**config.mk**
```make
export PLATFORM = ihp-sg13g2
export DESIGN_NAME = arm7tdmi_jtag_tap
export DESIGN_NICKNAME = d
export VERILOG_FILES = /design/src/rtl/arm7tdmi_jtag_tap.sv
export SDC_FILE = /design/constraint.sdc
export NUM_CORES = 1
export LEC_CHECK = 0
export BUFFER_PORTS_ARGS = -buffer_cell sg13g2_buf_2
export CORE_ASPECT_RATIO = 0.9
export CORE_MARGIN = 22
export CORE_UTILIZATION = 30
export DETAILED_ROUTE_END_ITERATION = 12
export GPL_ROUTABILITY_DRIVEN = 0
export PLACE_DENSITY_LB_ADDON = 0.3
export SYNTH_ARGS = -nofsm -noshare
export SYNTH_HDL_FRONTEND = slang
export SYNTH_SLANG_ARGS = --single-unit
```
**constraint.sdc**
```tcl
create_clock -name tck -period 1 [get_ports tck]
set_input_delay 0.1 -clock tck [delete_from_list [all_inputs] [get_ports tck]]
set_output_delay 0.1 -clock tck [all_outputs]
set_load 0.02 [all_outputs]
```
**src/rtl/arm7tdmi_jtag_tap.sv**
```systemverilog
// JTAG TAP controller for the ARM7TDMI debug port: 16-state TAP FSM, 4-bit IR,
// BYPASS and IDCODE data registers, plus selects and tdo muxing for the external ICE and SCAN_N chains.
module arm7tdmi_jtag_tap (
  input  logic       tck,
  input  logic       trst,
  input  logic       tms,
  input  logic       tdi,
  output logic       tdo,
  output logic       test_logic_reset,
  output logic       run_test_idle,
  output logic       select_dr_scan,
  output logic       capture_dr,
  output logic       shift_dr,
  output logic       exit1_dr,
  output logic       pause_dr,
  output logic       exit2_dr,
  output logic       update_dr,
  output logic       select_ir_scan,
  output logic       capture_ir,
  output logic       shift_ir,
  output logic       exit1_ir,
  output logic       pause_ir,
  output logic       exit2_ir,
  output logic       update_ir,
  output logic       bypass_select,
  output logic       idcode_select,
  output logic       ice_select,
  output logic       scan_n_select,
  input  logic       ice_tdo,
  input  logic       scan_n_tdo,
  output logic [3:0] current_ir
);

  localparam logic [31:0] IdcodeValue = 32'h3F0F0F0F;
  localparam logic [3:0]  IrIdcode    = 4'hE;
  localparam logic [3:0]  IrCapture   = 4'b0001;

  typedef enum logic [3:0] {
    StTlr, StRti, StSelDr, StCapDr, StShiftDr, StExit1Dr, StPauseDr, StExit2Dr, StUpdateDr,
    StSelIr, StCapIr, StShiftIr, StExit1Ir, StPauseIr, StExit2Ir, StUpdateIr
  } state_e;

  state_e      state_q;
  logic [3:0]  ir_q;
  logic [3:0]  ir_shift_q;
  logic        bypass_q;
  logic [31:0] idcode_q;

  always_ff @(posedge tck) begin
    if (trst) begin
      state_q    <= StTlr;
      ir_q       <= IrIdcode;
      ir_shift_q <= IrCapture;
      bypass_q   <= 1'b0;
      idcode_q   <= IdcodeValue;
    end else begin
      unique case (state_q)
        StTlr: begin
          ir_q    <= IrIdcode;
          state_q <= tms ? StTlr : StRti;
        end
        StRti:   state_q <= tms ? StSelDr : StRti;
        StSelDr: state_q <= tms ? StSelIr : StCapDr;
        StCapDr: begin
          bypass_q <= 1'b0;
          if (idcode_select) idcode_q <= IdcodeValue;
          state_q <= tms ? StExit1Dr : StShiftDr;
        end
        StShiftDr: begin
          if (bypass_select) bypass_q <= tdi;
          idcode_q <= {tdi, idcode_q[31:1]};
          state_q  <= tms ? StExit1Dr : StShiftDr;
        end
        StExit1Dr:  state_q <= tms ? StUpdateDr : StPauseDr;
        StPauseDr:  state_q <= tms ? StExit2Dr : StPauseDr;
        StExit2Dr:  state_q <= tms ? StUpdateDr : StShiftDr;
        StUpdateDr: state_q <= tms ? StSelDr : StRti;
        StSelIr:    state_q <= tms ? StTlr : StCapIr;
        StCapIr: begin
          ir_shift_q <= IrCapture;
          state_q    <= tms ? StExit1Ir : StShiftIr;
        end
        StShiftIr: begin
          ir_shift_q <= {tdi, ir_shift_q[3:1]};
          state_q    <= tms ? StExit1Ir : StShiftIr;
        end
        StExit1Ir: state_q <= tms ? StUpdateIr : StPauseIr;
        StPauseIr: state_q <= tms ? StExit2Ir : StPauseIr;
        StExit2Ir: state_q <= tms ? StUpdateIr : StShiftIr;
        StUpdateIr: begin
          ir_q    <= ir_shift_q;
          state_q <= tms ? StSelDr : StRti;
        end
        default: state_q <= StTlr;
      endcase
    end
  end

  assign test_logic_reset = (state_q == StTlr);
  assign run_test_idle    = (state_q == StRti);
  assign select_dr_scan   = (state_q == StSelDr);
  assign capture_dr       = (state_q == StCapDr);
  assign shift_dr         = (state_q == StShiftDr);
  assign exit1_dr         = (state_q == StExit1Dr);
  assign pause_dr         = (state_q == StPauseDr);
  assign exit2_dr         = (state_q == StExit2Dr);
  assign update_dr        = (state_q == StUpdateDr);
  assign select_ir_scan   = (state_q == StSelIr);
  assign capture_ir       = (state_q == StCapIr);
  assign shift_ir         = (state_q == StShiftIr);
  assign exit1_ir         = (state_q == StExit1Ir);
  assign pause_ir         = (state_q == StPauseIr);
  assign exit2_ir         = (state_q == StExit2Ir);
  assign update_ir        = (state_q == StUpdateIr);

  assign current_ir = ir_q;

  // Unlisted opcodes fall back to BYPASS so exactly one select is always high.
  always_comb begin
    bypass_select = 1'b0;
    idcode_select = 1'b0;
    ice_select    = 1'b0;
    scan_n_select = 1'b0;
    case (ir_q)
      4'hE:       idcode_select = 1'b1;
      4'h2:       scan_n_select = 1'b1;
      4'hC, 4'h0: ice_select    = 1'b1;
      default:    bypass_select = 1'b1;
    endcase
  end

  always_comb begin
    tdo = 1'b0;
    if (state_q == StShiftIr) begin
      tdo = ir_shift_q[0];
    end else if (state_q == StShiftDr) begin
      if (idcode_select)      tdo = idcode_q[0];
      else if (ice_select)    tdo = ice_tdo;
      else if (scan_n_select) tdo = scan_n_tdo;
      else                    tdo = bypass_q;
    end
  end

endmodule

```
==> reports/metrics.yaml, run 1 <==
outcome:
  status: "finished with violations"
  violations: "negative setup slack"
setup_path:
  path_cells: "or2_1, a21o_2, a221oi_1, o21ai_1, buf_2"
  path_class: "reg -> out"
  required_ps: 900
  critPathMaxFanout: 4
  timing.rr.end: "idcode_q[3]$_SDFFE_PP1P_"
  r2r_slack_ps: -100
  r2r-start: "state_q[3]$_SDFF_PP0_"
  crit_arrival_ps: 1100
  crit_path_start_kind: "register"
  crit_slowest_cell: "dfrbpq_2"
  cp-end-kind: "output pin"
  r2r_cells: 9
  cp_slowest_stage_delay_ps: 200
sta:
  drv_fanout: 0
  hold-worst-slack_ps: 47.8
  maxSlewViolCount: 0
  setup_viol: 49
  clock_skew_ps: 7.39
  setup_tns_ps: -3070
  rsz0062_at_grt: "yes"
  timing.slew.headroom_pct: 93.3
  worstMarginPinSlew_ps: 168
  finalCritPeriodShare_pct: 120
  setup_ws_ps: -195
  finalHoldViolCount: 0
  maxClockFrequency_mhz: 837
  final.min_clock_period_ps: 1200
job:
  drv_cap: 0
global_route:
  grt_pass1_vias: 2263
  grt_use_total_pct: 4.52
  grt_antenna_before_repair: 0
  grt_remaining_overflow: 0
  grt_pass1_wl_um: 13700
  grt_max_degree: 9
yosys:
  seq_area_frac_synth_pct: 52.0
  ys_types: 27
  yosysTopAreaCell: "dfrbpq_1"
  synth-main-ff-cell: "dfrbpq_1"
  synth_top_area_share_pct: 52.0
  synth_cells: 276
  avgSynthCellArea_um2: 15.4
  synthTopCellsByArea: "dfrbpq_1 (52%), nor2_1 (7.2%), o21ai_1 (6.2%)"
  yosys_register_bits: 45
  synth.cell_area_um2: 4240
  ys_warn_count: 1
detailed_routing:
  drtAntennaViolNets: 0
  drt_iter0_drc: 121
  num_vias: 2237
  routed_wl_um: 8770
  routedWlPerCell_um: 20.3
  drc: 0
  vias_per_cell: 5.18
  first_pass_iters: 4
cells_and_area:
  design_area_um2: 6200
  fin_cells: 432
  area_growth_pct: 46.2
  n_antenna_cell: 0
  final_nets: 433
  drive_above_1_share_pct: 31.0
power_and_ir_drop:
  combPwrFrac_pct: 11.7
  sequentialPowerShare_pct: 65.6
  leakagePower_nw: 506
  p_per_area_nw_per_um2: 577
  clockPowerShare_pct: 22.6
  p_switching_mw: 0.650
  cell_internal_pwr_mw: 2.92
  netSwitchingFraction_pct: 18.2
  irDropWorstVdd_v: 0.00853
floorplan:
  core_area_um2: 13700
  initial_utilization_pct: 31.0
  die_y_um: 157
  ios: 31
  die-width_um: 169
  rows: 29
  tap_cells: 0
  dieArea_um2: 26500
worst_hold_path:
  min_path_cells: 2
  hp-start: "trst"
  hp-class: "in -> reg"
  whs_endpoint: "state_q[1]$_SDFF_PP0_"
clock_tree:
  clockRootBuffer: "buf_4"
  cts_inserted_buffers: 9
  h-tree-depth: 3
  clkTransAtPathRegs_ps: 50
  clk_latency_ps: 240
  cts_buffer_depth: 2
  tritoncts: "done"
  cts_sinks: 45
placed_design:
  port_buffers: 30
  post-place-cells: 378
  pre_cts_ws_ps: -40.3
  place_area_um2: 5010
  dp_hpwl_um: 6110
power by group through the flow:
stage	logic (mW)	clock network (mW)	registers [mW]
2_1_floorplan	0.179	0	2.37
3_3_place_gp	0.259	0	2.37
3_5_place_dp	0.261	0	2.37
4_1_cts	0.340	0.829	2.34
5_1_grt	0.457	0.894	2.34
6_report	0.419	0.809	2.35
worst max path at each step:
stage | start | to | slack [ps]
2_1_floorplan | current_ir[0]$_SDFFE_PP0P_ | tdo | 7
3_5_place_dp | state_q[2]$_SDFF_PP0_ | state_q[3]$_SDFF_PP0_ | -40
4_1_cts | current_ir[0]$_SDFFE_PP0P_ | tdo | -200
3_3_place_gp | state_q[1]$_SDFF_PP0_ | state_q[1]$_SDFF_PP0_ | -20
6_report | current_ir[2]$_SDFFE_PP1P_ | tdo | -200
5_1_grt | current_ir[0]$_SDFFE_PP0P_ | tdo | -310
cell families after synthesis:
kind of cell	after synthesis	share of synthesized area [%]
AND/OR/NAND/NOR	142	27.8
buffers and inverters	27	6.16
other	1	0.171
multiplexers	2	0.856
AO/OA/AOI/OAI	59	13.0
flip-flops	45	52.0
per-layer routing:
layer   wire length, um  GRT usage [%]
Metal2             5120           12.1
Metal3             3470           6.71
Metal4              189              0
Metal5                0              0
through the flow:
stage / util [%] / power, mW
after floorplan: - / 2.55
after global placement: 36.6 / 2.63
after detailed placement: 36.6 / 2.63
after CTS: 41.6 / 3.51
after global routing: 45.3 / 3.69
final: 45.3 / 3.57
flip-flops by register name, indices dropped and copies added, names as in the netlist:
signal / flops
ir_shift_q: 4
idcode_q: 32
state_q: 4
current_ir: 4
bypass_q: 1
cell usage after synthesis (all sizes together), types with 2 or more instances:
master / count
a21o: 2
a21oi: 25
a22oi: 2
and2: 3
buf: 19
dfrbpq: 45
inv: 8
mux2: 2
nand2: 33
nand2b: 9
nand3: 19
nor2: 44
nor2b: 3
nor3: 24
nor4: 2
o21ai: 29
or2: 4
worst max-delay path: cells and delay by family (launching register included):
family                 cells  cell delay (ps)
DFF                        1              200
AOI/OAI and AO/OA          3              410
and+or+nand+nor            1              140
buffers and inverters      1              110
cells in the final DEF (no fill, tap or decap), types with 3 or more instances in the layout:
| master | instances |
|---|---|
| inv_1 | 5 |
| o21ai_1 | 29 |
| buf_1 | 50 |
| nor2_1 | 35 |
| buf_4 | 13 |
| buf_8 | 30 |
| dfrbpq_2 | 6 |
| inv_2 | 3 |
| nand2_2 | 7 |
| or2_1 | 4 |
| nand3_1 | 19 |
| nand2b_2 | 5 |
| nand2_1 | 26 |
| nand2b_1 | 4 |
| nor2_2 | 9 |
| nor3_1 | 7 |
| tiehi | 45 |
| buf_2 | 35 |
| a21oi_1 | 23 |
| nor3_2 | 17 |
| dfrbpq_1 | 39 |
repair_timing:
action / CTS / global route
setup endpoints to repair: 35 / 60
hold endpoints to repair: 0 / 0
pin swaps: 8 / 50
gates resized for setup: 67 / 55
hold buffers: 0 / 0
setup buffers: 20 / 24
final cells by class:
cell class	count	area, um^2
fillers	836	7480
flip-flops and latches	45	2220
multi-input cells	203	1980
repair buffers	115	1420
tie cells	45	327
clock buffers	13	160
inverters	8	79.8
clock inverters	3	16.3
Note: power is estimated with default switching activity, not from simulation.
==> inputs of run 2 (changes only) <==
--- a/config.mk
+++ b/config.mk
@@ -6,6 +6,8 @@
 export NUM_CORES = 1
 export LEC_CHECK = 0
 export BUFFER_PORTS_ARGS = -buffer_cell sg13g2_buf_2
+export CELL_PAD_IN_SITES_DETAIL_PLACEMENT = 1
+export CELL_PAD_IN_SITES_GLOBAL_PLACEMENT = 1
 export CORE_ASPECT_RATIO = 0.9
 export CORE_MARGIN = 22
 export CORE_UTILIZATION = 30
==> run 2 against run 1 <==
The flow still finishes with violations (negative setup slack). Clock skew rose by 2.3 ps. Via count increased by 0.36%. Register-to-register slack lost 40 ps. Utilization is 1.1 points higher. Non-clock buffer count up 1. Largest cell class unchanged. Highest routed layer unchanged.
==> reports/metrics.yaml, run 2 (same netlist as run 1, synthesis figures left out) <==
global_route:
  grt_pass1_wl_um: 15300
  grt_remaining_overflow: 0
  grt_max_degree: 9
  grt_antenna_before_repair: 0
  grt_use_total_pct: 5.07
  grt_pass1_vias: 2428
sta:
  drv_fanout: 0
  maxSlewViolCount: 0
  final.min_clock_period_ps: 1170
  setup_ws_ps: -169
  clock_skew_ps: 9.70
  maxClockFrequency_mhz: 855
  rsz0062_at_grt: "yes"
  timing.slew.headroom_pct: 93.7
  worstMarginPinSlew_ps: 159
  setup_viol: 52
  finalCritPeriodShare_pct: 117
  finalHoldViolCount: 0
placed_design:
  dp_hpwl_um: 6980
  port_buffers: 30
setup_path:
  crit_arrival_ps: 1070
  required_ps: 900
  path_class: "reg -> out"
  crit_path_start_kind: "register"
  critPathMaxFanout: 3
  cp-end-kind: "output pin"
floorplan:
  core_area_um2: 13700
  die_y_um: 157
  initial_utilization_pct: 31.0
  ios: 31
  dieArea_um2: 26500
  tap_cells: 0
  die-width_um: 169
  rows: 29
cells_and_area:
  largest_reg_flops: 32
  mostFrequentLayoutCells: "tiehi (45), buf_1 (41), dfrbpq_1 (38)"
  final_nets: 434
  seqCellArea_um2: 2220
  n_fill_cell: 961
  drive_above_1_share_pct: 34.0
  regMostFlops: "idcode_q"
  n_antenna_cell: 0
  layout.cells.most_common: "tiehi"
  multi_input_area_um2: 1980
  fin_util_pct: 46.4
  area_growth_pct: 49.8
clock_tree:
  cts_sinks: 45
  h-tree-depth: 3
  clkTransAtPathRegs_ps: 50
  cts_buffer_depth: 2
  cts_inserted_buffers: 9
  tritoncts: "done"
  clockRootBuffer: "buf_4"
  clk_latency_ps: 230
outcome:
  violations: "negative setup slack"
  status: "finished with violations"
detailed_routing:
  drc: 0
  routed_wl_um: 9910
  num_vias: 2245
  routedWlPerCell_um: 23.1
  vias_per_cell: 5.23
  first_pass_iters: 4
  drt_iter0_drc: 139
  drtAntennaViolNets: 0
job:
  drv_cap: 0
power_and_ir_drop:
  leakagePower_nw: 459
  irDropWorstVdd_v: 0.00599
  p_per_area_nw_per_um2: 553
  power.total_mw: 3.51
worst_hold_path:
  hp-class: "in -> reg"
[run 2: cell types whose count changed in the layout (fill, tap and decap cells not counted), moves of 3 or more]
cell / delta
buf_1: -9
buf_16: +3
buf_4: -3
buf_8: +5
nor2_1: -8
nor2_2: +8
[run 2: final timing paths]
check	cells past startpoint	to	start	slack, ps
worst max-delay path	7	tdo	current_ir[0]$_SDFFE_PP0P_	-170
worst min-delay path	2	state_q[1]$_SDFF_PP0_	trst	60
worst max register to register	9	idcode_q[3]$_SDFFE_PP1P_	state_q[3]$_SDFF_PP0_	-140
worst min register to register	2	idcode_q[20]$_SDFFE_PP0P_	idcode_q[21]$_SDFFE_PP0P_	300
[run 2: cell type report]
cell class / instances / area share [%]
Clock inverter: 3 / 0.257
Tie cell: 45 / 5.14
Sequential cell: 45 / 34.9
Multi-Input combinational cell: 203 / 31.2
Clock buffer: 9 / 2.06
Timing Repair Buffer: 116 / 25.2
Inverter: 8 / 1.20
[run 2: metal layers]
| layer | up-vias | wire length, um | track usage (%) |
|---|---|---|---|
| Metal1 | 1231 | - | - |
| Metal2 | 990 | 5950 | 13.5 |
| Metal3 | 24 | 3810 | 7.59 |
| Metal4 | 0 | 144 | 0 |
| Metal5 | - | 0 | 0 |
[run 2: critical path: stages (launching register included)]
cell	delay [ps]
dfrbpq_2	200
buf_8	80
nand2b_1	80
o21ai_1	110
a21o_1	130
a221oi_1	40
o21ai_1	100
buf_2	120
[run 2: per-stage QoR]
| stage | instance area [um^2] | cells | setup TNS (ps) | hold slack (ps) | setup WS [ps] |
|---|---|---|---|---|---|
| 6_report | 6350 | 429 | -4460 | 55.9 | -169 |
| 5_1_grt | 6350 | 429 | -8270 | 38.8 | -270 |
| 4_1_cts | 5870 | 415 | -1560 | 48.4 | -182 |
| 3_5_place_dp | 5120 | 383 | -101 | 286 | -14.8 |
| 3_3_place_gp | 5120 | 383 | -208 | 278 | -22.6 |
| 2_1_floorplan | 4570 | 320 | 0 | 216 | 6.61 |
[run 2: repair_timing]
| item | CTS | global route |
|---|---|---|
| setup buffers | 24 | 16 |
| pin swaps | 44 | 27 |
| gates cloned | 0 | 0 |
| hold buffers | 0 | 0 |
| endpoints found under the setup margin | 43 | 63 |
| resized for setup | 74 | 59 |
[run 2: report_power, final]
part           switching (mW)  internal [mW]
clock                   0.406          0.340
sequential             0.0129           2.33
combinational           0.219          0.202
==> inputs of run 3 (changes only) <==
--- a/config.mk
+++ b/config.mk
@@ -5,12 +5,14 @@
 export SDC_FILE = /design/constraint.sdc
 export NUM_CORES = 1
 export LEC_CHECK = 0
+export ABC_AREA = 1
 export BUFFER_PORTS_ARGS = -buffer_cell sg13g2_buf_2
 export CELL_PAD_IN_SITES_DETAIL_PLACEMENT = 1
 export CELL_PAD_IN_SITES_GLOBAL_PLACEMENT = 1
 export CORE_ASPECT_RATIO = 0.9
 export CORE_MARGIN = 22
 export CORE_UTILIZATION = 30
+export CTS_CLUSTER_SIZE = 7
 export DETAILED_ROUTE_END_ITERATION = 12
 export GPL_ROUTABILITY_DRIVEN = 0
 export PLACE_DENSITY_LB_ADDON = 0.3
==> run 3 against run 2 <==
The run still ends with negative setup slack unresolved. Global-route usage grew 0.23 points. Non-clock buffer count grew 5. Power shrank 2.4%. Clock-buffer cell count is the same. Utilization grew 2.5 points. Largest power group unchanged.
==> reports/metrics.yaml, run 3 <==
global_route:
  grt_pass1_vias: 2482
  grt_pass1_wl_um: 15700
  busiest_layer: "Metal2"
  grt_antenna_before_repair: 0
  grt_max_degree: 9
  use_metal2_pct: 13.8
  grt_remaining_overflow: 0
  grt_use_total_pct: 5.31
  metal3_usage_pct: 8.09
  global_route.usage.metal4_pct: 0
cells_and_area:
  regMostFlops: "idcode_q"
  final_nets: 450
  n_fill_cell: 948
  layout.cells.most_common: "nand2_1"
  fin_cells: 445
  largest_reg_flops: 32
  area_growth_pct: 59.0
  mostFrequentLayoutCells: "nand2_1 (49), tiehi (45), buf_1 (40)"
  n_antenna_cell: 0
  drive_above_1_share_pct: 36.0
sta:
  clock_skew_ps: 5.44
  rsz0062_at_grt: "yes"
  finalCritPeriodShare_pct: 120
  setup_ws_ps: -197
  timing.slew.headroom_pct: 92.5
  setup_tns_ps: -7850
  finalHoldViolCount: 0
  maxSlewViolCount: 0
  worstMarginPinSlew_ps: 187
  setup_viol: 62
  drv_fanout: 0
  final.min_clock_period_ps: 1200
  maxClockFrequency_mhz: 836
worst_hold_path:
  hp-start: "trst"
  whs_endpoint: "idcode_q[7]$_SDFFE_PP0P_"
  min_path_cells: 2
  hp-class: "in -> reg"
power_and_ir_drop:
  irDropWorstVdd_v: 0.0137
  leakagePower_nw: 444
  cell_internal_pwr_mw: 2.81
  combPwrFrac_pct: 9.9
  sequentialPowerShare_pct: 67.8
  netSwitchingFraction_pct: 17.9
  p_switching_mw: 0.614
  clockPowerShare_pct: 22.3
  power.total_mw: 3.43
  p_per_area_nw_per_um2: 514
floorplan:
  die-width_um: 169
  core_area_um2: 13600
  dieArea_um2: 26300
  die_y_um: 156
  ios: 31
  tap_cells: 0
  initial_utilization_pct: 30.8
  rows: 29
yosys:
  synth_cells: 281
  synthTopCellsByArea: "dfrbpq_1 (53%), nand2_1 (11%), o21ai_1 (5.6%)"
  synth_top_area_share_pct: 52.6
  ys_types: 21
  synth-main-ff-cell: "dfrbpq_1"
  synth_common_cells: "nand2_1 (66), dfrbpq_1 (45), o21ai_1 (26)"
  ys_warn_count: 1
  synth.cell_area_um2: 4190
  avgSynthCellArea_um2: 14.9
  yosysTopAreaCell: "dfrbpq_1"
  synth.most_common_cell: "nand2_1"
  seq_area_frac_synth_pct: 52.6
  yosys_register_bits: 45
setup_path:
  crit_path_start_kind: "register"
  crit_slowest_cell: "dfrbpq_2"
  required_ps: 1110
  cp-end-kind: "register"
  crit_arrival_ps: 1310
  timing.rr.end: "idcode_q[9]$_SDFFE_PP1P_"
  r2r-start: "state_q[2]$_SDFF_PP0_"
  path_class: "reg -> reg"
  r2r_slack_ps: -200
  r2r_cells: 12
  cp_slowest_stage_delay_ps: 210
  critPathMaxFanout: 6
  path_cells: "buf_8, buf_16, nor2_2, buf_1, nand2_2, inv_4, nand2_2, buf_8, buf_16, nand3b_1, o21ai_1, nand2_1"
outcome:
  violations: "negative setup slack"
  status: "finished with violations"
job:
  drv_cap: 0
clock_tree:
  clockRootBuffer: "buf_4"
  cts_inserted_buffers: 9
  tritoncts: "done"
  cts_sinks: 45
  clkTransAtPathRegs_ps: 50
  hold_buffers: 0
  h-tree-depth: 3
  cts_buffer_depth: 2
  clk_latency_ps: 240
placed_design:
  post-place-cells: 388
  pre_cts_ws_ps: -39.3
  port_buffers: 30
  dp_hpwl_um: 6830
detailed_routing:
  drtAntennaViolNets: 0
  routedWlPerCell_um: 25.8
  vias_per_cell: 5.47
  num_vias: 2432
  routed_wl_um: 11500
  drt_iter0_drc: 147
  first_pass_iters: 4
  drc: 0
==> run 3: cell types whose count changed after synthesis, moves of 3 or more <==
cell,delta
a22oi_1,+3
and2_1,-3
buf_1,-5
buf_2,+3
inv_1,+16
inv_2,+4
nand2_1,+34
nand2b_1,-4
nand3b_1,+17
nor2_1,-18
nor2b_1,-3
nor3_1,-23
o21ai_1,-3
or2_1,-4
==> run 3: per-stage QoR <==
| step | hold slack [ps] | util [%] | instance area [um^2] |
|---|---|---|---|
| after floorplan | 153 | - | 4520 |
| after global placement | 287 | 37.1 | 5050 |
| after detailed placement | 292 | 37.1 | 5050 |
| after CTS | 37.7 | 44.1 | 6010 |
| after global routing | 37.8 | 48.9 | 6670 |
| final | 49.6 | 48.9 | 6670 |
==> run 3: worst max path at each step <==
stage                                    start                        end  slack (ps)  cells past startpoint
global placement         state_q[3]$_SDFF_PP0_      state_q[0]$_SDFF_PP0_         -10                      7
detailed placement       state_q[3]$_SDFF_PP0_   idcode_q[9]$_SDFFE_PP1P_         -40                      8
global route        current_ir[2]$_SDFFE_PP1P_                        tdo        -330                      7
CTS                 current_ir[3]$_SDFFE_PP1P_                        tdo        -180                      7
finish                   state_q[2]$_SDFF_PP0_   idcode_q[9]$_SDFFE_PP1P_        -200                     12
floorplan           current_ir[1]$_SDFFE_PP1P_  idcode_q[11]$_SDFFE_PP1P_           3                      7
==> run 3: cell type report <==
cell class | instances | area (um^2) | share of cell area [%]
Tie cell | 45 | 327 | 4.90
Inverter | 27 | 218 | 3.27
Multi-Input combinational cell | 195 | 1860 | 27.9
Sequential cell | 45 | 2220 | 33.2
Clock buffer | 9 | 131 | 1.96
Timing Repair Buffer | 121 | 1900 | 28.5
Clock inverter | 3 | 16.3 | 0.245
==> run 3: critical path: cells and delay by family, from the launching register on <==
| family | cells | cell delay [ps] |
|---|---|---|
| flops | 1 | 210 |
| compound gates | 1 | 60 |
| buf+inv | 6 | 490 |
| simple gates | 5 | 300 |
==> run 3: cells by family after synthesis <==
family | after synthesis | share of synthesized area [%]
compound gates | 54 | 11.9
xor+xnor | 1 | 0.346
buf+inv | 40 | 6.70
flops | 45 | 52.6
other cells | 1 | 0.173
simple gates | 140 | 28.3
==> run 3: timing repair <==
action / 4_1_cts / 5_1_grt
setup buffers: 41 / 18
setup endpoints to repair: 46 / 63
gates resized for setup: 88 / 75
pin swaps: 27 / 23
==> run 3: power groups by stage <==
stage	registers, mW	clock network [mW]	logic [mW]
global route	2.32	0.860	0.363
finish	2.32	0.764	0.340
floorplan	2.35	0	0.0977
detailed placement	2.35	0	0.172
global placement	2.35	0	0.170
CTS	2.32	0.784	0.255
==> run 3: per-layer routing <==
layer / wire length, um / part of all wire, %
Metal3: 4390 / 38
Metal2: 6470 / 56
Metal4: 639 / 5.6
Metal5: 0 / 0
